$ cat src/rtl/fetch_pkg.sv
// Shared types and constants for the instruction fetch stage.
package fetch_pkg;

  localparam logic [31:0] PC_STEP = 32'd4;

  typedef enum logic [1:0] {
    FETCH,
    WAIT,
    HALT
  } fetch_state_t;

  typedef struct packed {
    logic [31:0] pc;
    logic [31:0] komut;
  } fetch_entry_t;

endpackage

$ cat src/rtl/fetch_buf.sv
// Small FIFO of fetched {pc, komut} entries between the memory port and decode.
module fetch_buf
  import fetch_pkg::*;
#(
  parameter int unsigned DEPTH = 2
) (
  input  logic                           clk,
  input  logic                           reset,
  input  logic                           push,
  input  fetch_entry_t                   push_entry,
  input  logic                           pop,
  input  logic                           flush,
  output fetch_entry_t                   head,
  output logic [$clog2(DEPTH + 1)-1:0]   count,
  output logic                           empty,
  output logic                           full
);

  localparam int unsigned AW = $clog2(DEPTH);
  localparam int unsigned CW = $clog2(DEPTH + 1);

  fetch_entry_t  mem [DEPTH];
  logic [AW-1:0] wr_ptr;
  logic [AW-1:0] rd_ptr;

  // Flush only rewinds the pointers; stale storage is masked by count.
  always_ff @(posedge clk or posedge reset) begin
    if (reset) begin
      for (int i = 0; i < int'(DEPTH); i++) mem[i] <= '0;
      wr_ptr <= '0;
      rd_ptr <= '0;
      count  <= '0;
    end else if (flush) begin
      wr_ptr <= '0;
      rd_ptr <= '0;
      count  <= '0;
    end else begin
      if (push) begin
        mem[wr_ptr] <= push_entry;
        wr_ptr      <= wr_ptr + AW'(1);
      end
      if (pop) rd_ptr <= rd_ptr + AW'(1);
      count <= count + CW'(push) - CW'(pop);
    end
  end

  assign head  = mem[rd_ptr];
  assign empty = (count == '0);
  assign full  = (count == CW'(DEPTH));

endmodule

$ cat src/rtl/fetch_unit.sv
// Instruction fetch stage: PC ownership, single-outstanding imem handshake,
// buffered delivery to decode and redirect handling.
module fetch_unit
  import fetch_pkg::*;
#(
  parameter logic [31:0] PC_RESET  = 32'h0000_0000,
  parameter int unsigned BUF_DEPTH = 2
) (
  input  logic        clk,
  input  logic        reset,
  input  logic        pc_update,
  input  logic [31:0] pc_new,
  output logic        imem_req,
  output logic [31:0] imem_addr,
  input  logic        imem_gnt,
  input  logic        imem_rvalid,
  input  logic [31:0] imem_rdata,
  output logic [31:0] komut,
  output logic [31:0] komut_pc,
  output logic        komut_valid,
  input  logic        komut_ready,
  output logic [31:0] pc,
  output logic        hata_f
);

  localparam int unsigned CW = $clog2(BUF_DEPTH + 1);

  fetch_state_t  state;
  logic          outstanding;
  logic          discard;
  logic [31:0]   req_pc;

  fetch_entry_t  head;
  fetch_entry_t  push_entry;
  logic [CW-1:0] buf_count;
  logic [CW-1:0] count_next;
  logic          buf_empty;
  logic          buf_full;

  logic fire;
  logic rsp;
  logic redirect_ok;
  logic redirect_bad;
  logic flush;
  logic push;
  logic pop;
  logic room_next;
  logic stale_req;

  // Handshake decode, redirect classification and buffer control.
  always_comb begin
    fire         = (state == FETCH) && imem_req && imem_gnt;
    rsp          = (state == WAIT) && outstanding && imem_rvalid;
    redirect_bad = pc_update && (state != HALT) && (pc_new[1:0] != 2'b00);
    redirect_ok  = pc_update && (state != HALT) && (pc_new[1:0] == 2'b00);
    flush        = redirect_bad || redirect_ok;
    push         = rsp && !discard && !flush && !buf_full;
    pop          = !buf_empty && komut_ready && !flush;
    count_next   = flush ? '0 : CW'(buf_count + CW'(push) - CW'(pop));
    // Requests are only issued from FETCH, where nothing is outstanding.
    room_next    = count_next < CW'(BUF_DEPTH);
    // A request already granted (or granted now) will return a stale word.
    stale_req    = fire || ((state == WAIT) && !rsp);
    push_entry   = '{pc: req_pc, komut: imem_rdata};
  end

  always_ff @(posedge clk or posedge reset) begin
    if (reset) begin
      state       <= FETCH;
      pc          <= PC_RESET;
      imem_addr   <= PC_RESET;
      imem_req    <= 1'b0;
      req_pc      <= '0;
      outstanding <= 1'b0;
      discard     <= 1'b0;
      hata_f      <= 1'b0;
    end else if (redirect_bad) begin
      state       <= HALT;
      imem_req    <= 1'b0;
      outstanding <= 1'b0;
      discard     <= 1'b0;
      hata_f      <= 1'b1;
    end else if (redirect_ok) begin
      pc        <= pc_new;
      imem_addr <= pc_new;
      if (stale_req) begin
        state       <= WAIT;
        imem_req    <= 1'b0;
        outstanding <= 1'b1;
        discard     <= 1'b1;
      end else begin
        state       <= FETCH;
        imem_req    <= room_next;
        outstanding <= 1'b0;
        discard     <= 1'b0;
      end
    end else begin
      unique case (state)
        FETCH: begin
          if (fire) begin
            state       <= WAIT;
            pc          <= pc + PC_STEP;
            imem_addr   <= pc + PC_STEP;
            req_pc      <= pc;
            imem_req    <= 1'b0;
            outstanding <= 1'b1;
          end else begin
            imem_req <= room_next;
          end
        end
        WAIT: begin
          if (rsp) begin
            state       <= FETCH;
            imem_req    <= room_next;
            outstanding <= 1'b0;
            discard     <= 1'b0;
          end
        end
        HALT:    imem_req <= 1'b0;
        default: state    <= HALT;
      endcase
    end
  end

  fetch_buf #(
    .DEPTH(BUF_DEPTH)
  ) u_buf (
    .clk        (clk),
    .reset      (reset),
    .push       (push),
    .push_entry (push_entry),
    .pop        (pop),
    .flush      (flush),
    .head       (head),
    .count      (buf_count),
    .empty      (buf_empty),
    .full       (buf_full)
  );

  assign komut       = head.komut;
  assign komut_pc    = head.pc;
  assign komut_valid = !buf_empty;

endmodule

$ cat config.mk
export PLATFORM = asap7
export DESIGN_NAME = fetch_unit
export DESIGN_NICKNAME = d
export VERILOG_FILES = /design/src/rtl/fetch_pkg.sv /design/src/rtl/fetch_buf.sv /design/src/rtl/fetch_unit.sv
export SDC_FILE = /design/constraint.sdc
export NUM_CORES = 1
export LEC_CHECK = 0
export BUFFER_PORTS_ARGS = -buffer_cell BUFx4_ASAP7_75t_R
export CORE_ASPECT_RATIO = 0.9
export CORE_UTILIZATION = 50
export CORNER = BC
export CTS_CLUSTER_SIZE = 14
export DETAILED_ROUTE_END_ITERATION = 16
export GPL_TIMING_DRIVEN = 1
export PLACE_DENSITY = 0.78
export SYNTH_ARGS = -nofsm -noshare
export SYNTH_HDL_FRONTEND = slang
export SYNTH_SLANG_ARGS = --single-unit
$ cat constraint.sdc
# times in ps, capacitances in fF
create_clock -name clk -period 418 [get_ports clk]
set_input_delay 20.9 -clock clk [delete_from_list [all_inputs] [get_ports clk]]
set_output_delay 20.9 -clock clk [all_outputs]
set_load 5 [all_outputs]
# Yosys cells after proc, flatten, opt, wreduce, memory -nomap -nowiden
# Cells that the tools add are included.
# word_totals
reg_bits	202
input_bits	70
word_cells	110
# op_classes
mux	35
reduce_logical	40
magnitude_cmp	4
addsub	5
bitwise_logic	5
eq_ne	7
# op_table
operator	n
64-bit 2-to-1 mux	4
128-bit bitwise mux	1
32-bit 2-to-1 mux	3
64-bit demux with 1-bit select	1
32-bit by 3-bit adder with 32-bit output (second input constant)	1
1-bit 2-to-1 mux	18
1-bit logical AND	14
2-bit 2-to-1 mux	5
2-bit nonzero test	5
3-bit AND reduction	3
4-bit inequality test (second input constant)	2
2-bit zero test	3
2-bit case mux with 3 select lines	1
2-bit AND reduction	3
3-bit nonzero test	2
1-bit zero test	5
5-bit nonzero test	1
2-bit == test (second input constant)	2
2-bit >= comparator (second input constant)	2
1-bit NOT with 2-bit output	2
4-bit AND reduction	1
4-bit nonzero test	1
3-bit inequality test (second input constant)	1
1-bit NOT	3
10 further kinds	12

# Depth between registers and ports, before layout
# Gate-level depths: netlist of the first run.
# depth
word_depth	15
depth_mapped	9
ltp_nobuf	5

# Cells and area by module
# Synthesis of the first run repeated with hierarchy kept, for this count alone.
# hier_totals
cells_unflattened	1078
area_unflattened_um2	153.513
# modules_own_cells
mod	instances	seq_area_each_um2	cells_each	area_per_inst_um2
fetch_buf	1	50.039	646	97.613
fetch_unit	1	25.019	432	55.900

# Worst setup path after synthesis of the first run
# OpenSTA, ideal clock, no wires.
# synth_timing
path_kind	register -> register
startpoint	register pc[2]
endpoint	register pc[30]
arrival_ps	199.3
slack_ps	204.1
required_time_ps	403.5
n_path_buf	2
period_less_slack_ps	213.9
stages_incl_launch_ff	8
setup_ps	14.5
cell_sequence	DFFASRHQNx1 OR4x1 BUFx6f OR2x6 BUFx12f NOR3x1 AND5x1 OR3x2
# synth_via
elab_chain_len	4
# synth_rtl
item	line_no	rtl
start: declaration	fetch_unit.sv:22	output logic [31:0] pc,
start signal: assignment	fetch_unit.sv:84	pc <= pc_new;
start signal: assignment	fetch_unit.sv:102	pc <= pc + PC_STEP;
32-bit by 3-bit adder with 32-bit output	fetch_unit.sv:102	
32-bit 2-to-1 mux	fetch_unit.sv:100	if (fire) begin
32-bit 2-to-1 mux	fetch_unit.sv:98	unique case (state)
32-bit 2-to-1 mux	fetch_unit.sv:83	end else if (redirect_ok) begin
# Every way passes these cells. The select of a mux whose other input is x is not followed.
# A chain may end at the register's enable or synchronous reset.

# Worst setup path in the final report of the first run
# layout_timing
startpoint	register u_buf.rd_ptr
endpoint	output komut[6]
# layout_via
elab_chain_len	4
# layout_rtl
item	line_no	rtl
start: declaration	fetch_buf.sv:24	logic [AW-1:0] rd_ptr;
start signal: assignment	fetch_buf.sv:42	if (pop) rd_ptr <= rd_ptr + AW'(1);
1-bit NOT with 2-bit output (implied by the code)	fetch_buf.sv:47	assign head = mem[rd_ptr];
64-bit 2-to-1 mux (implied by the code) (3 in a row)	fetch_buf.sv:47	
end: declaration	fetch_unit.sv:18	output logic [31:0] komut,
# Every way passes these cells. The select of a mux whose other input is x is not followed.

==> results of run 1 <==
## layer usage
layer,track usage,wire (µm)
M6,0,0
M4,0.03337,426
M5,0.01901,68
M3,0.1992,1507
M7,0,0
M2,0.2536,1158
## worst max-delay path, cell delays in order, from the launching register on
cell and delay [ps]:
DFFASRHQNx1 93, BUFx6f 46, NAND2x1 25, OA21x2 18, BUFx4 21
## worst max-delay path by stage
stage                               end  cells past startpoint  slack (ps)
final                          komut[6]                      4         109
after global placement    u_buf.mem[37]                      5         155
after global routing       komut_pc[30]                      4          98
after floorplan                 discard                      1          31
after CTS                  komut_pc[29]                      4         111
after detailed placement  u_buf.mem[35]                      5         152
## cell usage in the layout (no fill, tap or decap), types with 7 or more instances in the layout
cell type,synthesis,routed
BUFx4,0,195
DFFASRHQNx1,194,194
TIEHIx1,1,194
OA21x2,190,190
NAND2x1,160,160
BUFx2,72,156
INVx1,110,109
OR2x2,42,42
AOI21x1,34,34
AO21x1,34,34
AND2x2,33,33
OR3x1,25,25
AO32x1,23,23
BUFx10,0,16
NOR2x1,12,12
OA211x2,11,11
AND4x1,9,9
OR4x1,7,7
## cell usage after synthesis (all sizes together)
| library cell | n | share of area |
|---|---|---|
| AND2 | 34 | 0.020 |
| AND3 | 4 | 0.0024 |
| AND4 | 11 | 0.0077 |
| AND5 | 6 | 0.0047 |
| AO21 | 34 | 0.020 |
| AO211 | 2 | 0.0031 |
| AO22 | 1 | 0.00088 |
| AO221 | 3 | 0.0029 |
| AO32 | 23 | 0.018 |
| AOI21 | 34 | 0.027 |
| AOI211 | 2 | 0.0024 |
| AOI22 | 1 | 0.00098 |
| AOI221 | 1 | 0.0014 |
| BUF | 101 | 0.056 |
| DFFASRHQN | 194 | 0.49 |
| INV | 113 | 0.034 |
| NAND2 | 160 | 0.094 |
| NAND3 | 2 | 0.0030 |
| NOR2 | 13 | 0.0080 |
| NOR3 | 2 | 0.0022 |
| OA21 | 190 | 0.13 |
| OA211 | 11 | 0.0086 |
| OA222 | 1 | 0.0012 |
| OA31 | 1 | 0.0015 |
| OAI22 | 1 | 0.00098 |
| OR2 | 43 | 0.026 |
| OR3 | 31 | 0.019 |
| OR4 | 7 | 0.0048 |
| OR5 | 2 | 0.0016 |
| TIEHI | 1 | 0.00029 |
| TIELO | 1 | 0.00029 |
| XNOR2 | 2 | 0.0022 |
| XOR2 | 1 | 0.0011 |
## cells by family after synthesis
| group | synth area share |
|---|---|
| AOI/OAI and AO/OA | 0.2188 |
| xor gates and xnor gates | 0.003232 |
| buffers and inverters | 0.08991 |
| DFF | 0.4940 |
| other | 0.0005877 |
| and+or+nand+nor | 0.1934 |
## state kept, by name, summed over array words and instances (netlist names)
name / count
u_buf.count: 2
imem_req: 1
pc: 30
req_pc: 30
u_buf.wr_ptr: 1
discard: 1
outstanding: 1
state: 2
u_buf.rd_ptr: 1
hata_f: 1
u_buf.mem: 124
## final cells by class
class                           instances  area (µm²)  share of cell area
Sequential cell                       194       73.54              0.3830
Tie cell                              200       8.748             0.04555
Multi-Input combinational cell        623       61.88              0.3222
Clock inverter                         12       2.595             0.01351
Timing Repair Buffer                  362       32.82              0.1709
Inverter                              113       5.045             0.02627
Tap cell                              120       3.499             0.01822
Clock buffer                           20       3.907             0.02035
## power breakdown
part,total (mW),internal [mW],switching (mW)
clock network,0.576,0.286,0.289
registers,0.588,0.544,0.0444
logic,0.915,0.428,0.486
## timing repair
action / CTS / global route
endpoints found under the hold margin: 142 / 18
setup buffers: 0 / 0
hold buffers: 138 / 17
==> impl_metrics.ini, run 1 <==
[place]
portBuffers = 194
pre_cts_slack_ps = 151.7
placed_cells = 1457
gp_congestion = 0.5534
dpl_cell_area_um2 = 174.2
dp_hpwl_um = 2170

[timing]
timing.hold.ws_ps = 2.959
final.setup_skew_ps = 5.677
fin_crit_sh = 0.7393
slew_violations = 0
setup_viol = 0
period_minus_slack_ps = 309.0
rsz0062_at_grt = no
setup_tns_ps = 0
max-slew-margin-rel = 0.3103
max_freq_ghz = 3.236
hold_violations = 0
layout_setup_ws_ps = 109.0
tightest_slew_ps = 220.7

[finish]
layout.cells.non_filler = 1644
fillers = 1493
drive_above_1_share = 0.4560
nNetsFinal = 1581
diodes = 0
post-route-util = 0.6533
final_cell_area_um2 = 192.0
area_growth_pct = 29.00

[min_path]
min_to = u_buf.mem[94]
hold_start = imem_rdata[30]
hold_depth = 4
hold_class = primary input to flop

[routing]
drt_pass1_iterations = 4
drc = 0
ant_nets = 0
vias = 11140
drtIter0Drc = 303
wl_per_cell_um = 1.923
routed_wl_um = 3161
vias_per_cell = 6.775

[critical_path]
r2r_start = state[0]
cp_max_fo = 54
worstSetupPathType = flop to output port
crit_arrival_ps = 288
end_kind = output port
r2r_slack_ps = 135
crit_required_ps = 397
startpoint_type = flop
ff2ff_path_depth = 7
setup.worst_path.start = u_buf.rd_ptr
timing.rr.end = u_buf.mem[73]

[yosys]
yosysSeqAreaShare = 0.4940
synth_cell_types = 44
ys_ff_latch = 194
syn_inst = 1033
syn_avg_cell_area_um2 = 0.1441
synth.yosys.warnings = 1
syn_area_um2 = 148.9

[floorplan]
row_count = 60
fp.dieH_um = 18.37
start_util = 0.5064
coreArea_um2 = 293.9
num_io_pins = 201
die-width_um = 20.19
fp.dieArea_um2 = 370.8

[global_route]
grt_pass1_wl_um = 5026
track_usage = 0.1023
grt_pass1_vias = 9974
grt_max_degree = 55
grt_overflow = 0

[cts]
cts_buffers = 17
root_buffer = BUFx4
clock_tree.buffer_depth = 2
htreeDepth = 4
clk_pin_slew_ps = 14
clkSinkCount = 194
clk_latency_ps = 65
cts_tree = built
cts_resized = 0

[pwr]
ir_worst_vdd_mv = 3.893
p_per_area_mw_per_mm2 = 10820
total_power_mw = 2.078
leakage_nw = 111.0

[status]
status = complete, no violations

[flow_run]
drv_cap = 0
(Power assumes the default switching activity.)
==> run 2: changes to the inputs <==
--- a/config.mk
+++ b/config.mk
@@ -12,7 +12,7 @@
 export CTS_CLUSTER_SIZE = 14
 export DETAILED_ROUTE_END_ITERATION = 16
 export GPL_TIMING_DRIVEN = 1
-export PLACE_DENSITY = 0.78
+export PLACE_DENSITY = 0.8
 export SYNTH_ARGS = -nofsm -noshare
 export SYNTH_HDL_FRONTEND = slang
 export SYNTH_SLANG_ARGS = --single-unit
==> constraint.sdc (replaced) <==
# times in ps, capacitances in fF
create_clock -name clk -period 260 [get_ports clk]
set_input_delay 13 -clock clk [delete_from_list [all_inputs] [get_ports clk]]
set_output_delay 13 -clock clk [all_outputs]
set_load 5 [all_outputs]
==> run 2 against run 1 <==
The flow now finishes with violations (hold timing, setup timing). Clock power increased by 50%. Die area unchanged. Wire length decreased by 0.79%.
==> impl_metrics.ini, run 2 (synthesized netlist as in run 1, its figures left out) <==
[status]
status = finished, violations left
violations = hold timing, setup timing

[cts]
root_buffer = BUFx4
clk_pin_slew_ps = 16
cts_tree = built
clock_tree.buffer_depth = 2
clk_latency_ps = 63
clkSinkCount = 194
cts_buffers = 17
postCtsSetupBuffers = 0
htreeDepth = 4

[critical_path]
crit_arrival_ps = 267
startpoint_type = flop
end_kind = output port
worstSetupPathType = flop to output port
crit_required_ps = 247
r2r_slack_ps = 11
cp_max_fo = 93

[global_route]
grt_pass1_vias = 10150
grt_overflow = 0
top_usage_layer = M2
m4_usage = 0.03158
grt_pass1_wl_um = 5054
track_usage = 0.1024
grt_max_degree = 94
m3_usage = 0.2037
grtUsagem2 = 0.2479

[pwr]
p_per_area_mw_per_mm2 = 17090
leakage_nw = 115.2
ir_worst_vdd_mv = 7.284

[place]
placed_cells = 1463
gp_congestion = 0.5642
portBuffers = 194
pre_cts_slack_ps = 28.77
dp_hpwl_um = 2115

[floorplan]
start_util = 0.5064
fp.dieH_um = 18.37
row_count = 60
num_io_pins = 201
coreArea_um2 = 293.9
fp.dieArea_um2 = 370.8
die-width_um = 20.19

[timing]
slew_violations = 0
setup_viol = 30
hold_violations = 1
max-slew-margin-rel = 0.4688
fin_crit_sh = 1.075
timing.hold.ws_ps = -0.5160
max_freq_ghz = 3.577
layout_setup_ws_ps = -19.59
period_minus_slack_ps = 279.6
final.setup_skew_ps = 5.164
tightest_slew_ps = 170.0

[finish]
nNetsFinal = 1612
area_growth_pct = 30.08
drive_above_1_share = 0.4668
layout.cells.non_filler = 1673
final_cell_mix = 195 x BUFx4, 194 x DFFASRHQNx1, 194 x TIEHIx1, 190 x OA21x2, 181 x BUFx2
final_common_cell = BUFx4
diodes = 0
reg_top3 = u_buf.mem: 124 flops, pc: 30 flops, req_pc: 30 flops
post-route-util = 0.6588
largest_register_ffs = 124
top_register = u_buf.mem

[routing]
m4WireLength_um = 434
routed_wl_um = 3136
m3_length_um = 1532
drtIter0Drc = 277
vias = 11220
wl_per_cell_um = 1.874
drt_pass1_iterations = 4
wl_m2_um = 1102
ant_nets = 0
vias_per_cell = 6.704
drc = 0

[flow_run]
drv_cap = 0

[min_path]
hold_class = primary input to asynchronous set/reset pin
## run 2: cell types whose count changed in the layout (fill, tap and decap cells not counted), sizes merged
cell,previous run,this run
CKINVDC,6,2
INV,119,121
BUF,382,413
## run 2: what timing repair did
item	CTS	global route
hold endpoints to repair	143	4
hold buffers	176	4
endpoints found under the setup margin	0	23
gates resized for setup	0	1
## run 2: final timing paths
check / start / end / cells after the start
max reg2reg: state[0] / u_buf.mem[80] / 7
max: u_buf.rd_ptr / komut[2] / 4
min reg2reg: u_buf.mem[121] / u_buf.mem[121] / 1
min in group clk: pc_new[26] / pc[26] / 5
min: reset / imem_req / 5
max in group asynchronous: reset / req_pc[5] / 5
## run 2: final cells by class
class                      instances  area, µm²
clock buffer                      20      3.907
clock inverter                    10      1.312
fill                            1462      100.3
inverter                         113      5.059
multi-input combinational        623      61.94
sequential                       194      73.54
tap                              120      3.499
tie                              200      8.748
timing repair buffer             393      35.63
## run 2: where the power goes
part	leakage [nW]	internal (mW)	switching (mW)
logic	88.4	0.716	0.801
clock network	4.38	0.444	0.422
registers	22.4	0.875	0.0510
total	115	2.04	1.27
## run 2: worst max-delay path: stages, from the launching register on
cell,delay (ps)
DFFASRHQNx1,51
BUFx24,27
NAND2x1,32
OA21x2,20
BUFx4,22
## run 2: per-layer routing
metal / part of all wire / up-vias
M5: 0.021 / 0
M4: 0.14 / 101
M3: 0.49 / 850
M7: 0 / -
M2: 0.35 / 6075
M1: - / 4189
M6: 0 / 0
## run 2: through the flow
step / instance area, µm² / TNS, ps / total power, mW
final: 193.6 / -292.8 / 3.309
after global routing: 193.6 / -150.0 / 3.392
after CTS: 193.3 / 0 / 3.303
after detailed placement: 175.2 / 0 / 2.401
after global placement: 175.2 / 0 / 2.397
after floorplan: 157.5 / 0 / 1.905
==> run 3: changes to the inputs <==
--- a/config.mk
+++ b/config.mk
@@ -13,6 +13,7 @@
 export DETAILED_ROUTE_END_ITERATION = 16
 export GPL_TIMING_DRIVEN = 1
 export PLACE_DENSITY = 0.8
+export REMOVE_ABC_BUFFERS = 1
 export SYNTH_ARGS = -nofsm -noshare
 export SYNTH_HDL_FRONTEND = slang
 export SYNTH_SLANG_ARGS = --single-unit
==> run 3 against run 2 <==
The run ends with hold timing unresolved. Sequential share of layout area down 0.19 points. Die area unchanged. Count of clock-buffer cells in the layout unchanged. Final cell count up 0.54%. Register-to-register slack worse by 8 ps. Critical path type unchanged. Critical endpoint is now komut[19]. Largest cell class unchanged. Largest power group unchanged.
==> impl_metrics.ini, run 3 (synthesized netlist as in run 1, its figures left out) <==
[status]
status = finished, violations left
violations = hold timing

[cts]
clock_tree.buffer_depth = 2
cts_tree = built
cts_resized = 0
root_buffer = BUFx4
htreeDepth = 4
clkSinkCount = 194
clk_latency_ps = 65
clk_pin_slew_ps = 16
cts_buffers = 17

[place]
pre_cts_slack_ps = 23.59
dp_hpwl_um = 2199
placed_cells = 1470
dpl_cell_area_um2 = 175.6
gp_congestion = 0.5343
portBuffers = 194

[finish]
final_cell_area_um2 = 194.6
largest_register_ffs = 124
top_register = u_buf.mem
area_growth_pct = 30.72
final_common_cell = BUFx4
nNetsFinal = 1619
drive_above_1_share = 0.4693
diodes = 0
final_cell_mix = 195 x BUFx4, 194 x DFFASRHQNx1, 194 x TIEHIx1, 190 x OA21x2, 181 x BUFx2
layout.cells.non_filler = 1682
reg_top3 = u_buf.mem: 124 flops, pc: 30 flops, req_pc: 30 flops
post-route-util = 0.6620

[routing]
drc = 0
vias = 11270
routed_wl_um = 3208
wl_per_cell_um = 1.907
ant_nets = 0
drt_pass1_iterations = 4
vias_per_cell = 6.699
drtIter0Drc = 361

[timing]
hold_violations = 10
max-slew-margin-rel = 0.6205
final.setup_skew_ps = 5.597
layout_setup_ws_ps = 2.003
tightest_slew_ps = 121.4
max_freq_ghz = 3.876
fin_crit_sh = 0.9923
slew_violations = 0
timing.hold.ws_ps = -2.035
setup_viol = 0
period_minus_slack_ps = 258.0
rsz0062_at_grt = no

[pwr]
ir_worst_vdd_mv = 7.048
combPwrFrac = 0.453
switching_power_mw = 1.302
p_seq_frac = 0.278
p_per_area_mw_per_mm2 = 17100
switching_share = 0.3911
leakage_nw = 115.6
p_int_mw = 2.027
clock_power_share = 0.269

[critical_path]
crit_required_ps = 247
r2r_start = state[0]
cp_max_fo = 55
end_kind = output port
startpoint_type = flop
ff2ff_path_depth = 7
crit_arrival_ps = 245
timing.rr.end = u_buf.mem[66]
worstSetupPathType = flop to output port
r2r_slack_ps = 3

[floorplan]
coreArea_um2 = 293.9
row_count = 60
die-width_um = 20.19
fp.dieH_um = 18.37
fp.dieArea_um2 = 370.8
num_io_pins = 201
start_util = 0.5064

[min_path]
hold_class = primary input to asynchronous set/reset pin

[flow_run]
drv_cap = 0

[global_route]
grt_overflow = 0
grt_pass1_vias = 10310
grt_pass1_wl_um = 5156
track_usage = 0.1050
grt_max_degree = 71
run 3: cell count changes in the layout (fill, tap and decap cells not counted), sizes merged:
cell / delta
BUF: +7
CKINVDC: +2
run 3: power by group through the flow:
stage          clock, mW  combinational (mW)  sequential [mW]
6_report           0.896                1.51            0.925
5_1_grt            0.929                1.56            0.928
4_1_cts            0.899                1.51            0.926
3_5_place_dp           0                1.46            0.946
3_3_place_gp           0                1.46            0.945
2_1_floorplan          0               0.700             1.03
run 3: final cells by class:
class	count	area (µm²)
Clock buffer	20	3.849
Clock inverter	12	2.012
Fill cell	1452	99.35
Inverter	113	5.045
Multi-Input combinational cell	623	61.88
Sequential cell	194	73.54
Tap cell	120	3.499
Tie cell	200	8.748
Timing Repair Buffer	400	36.01
run 3: what timing repair did:
item,in CTS,in global routing
hold endpoints to repair,145,2
hold buffers,178,2
endpoints found under the setup margin,0,0
setup buffers,0,0
run 3: how the worst max path moves through the flow:
stage	start	to	slack, ps	cells past startpoint
floorplan	u_buf.rd_ptr	u_buf.rd_ptr	-181	2
global placement	state[0]	u_buf.mem[15]	27	5
detailed placement	state[0]	u_buf.mem[5]	24	5
CTS	state[0]	u_buf.mem[73]	10	7
global route	state[0]	u_buf.mem[66]	0.7	7
finish	u_buf.rd_ptr	komut[19]	2	4
run 3: metrics by stage:
stage,TNS [ps],power (mW)
after global routing,0,3.416
after global placement,0,2.401
after detailed placement,0,2.405
final,0,3.328
after CTS,0,3.336
after floorplan,-45532,1.729
run 3: metal layers:
layer  track usage  routed length (µm)  vias up
M1               -                   -     4205
M2          0.2538                1141     6151
M3          0.2085                1555      809
M4         0.03232                 425      103
M5         0.02327                  86        0
M6               0                   0        0
M7               0                   0        -
run 3: critical path, cell delays in order (launching register included):
cell and delay, ps:
DFFASRHQNx1 53, BUFx6f 27, NAND2x1 27, OA21x2 18, BUFx4 21
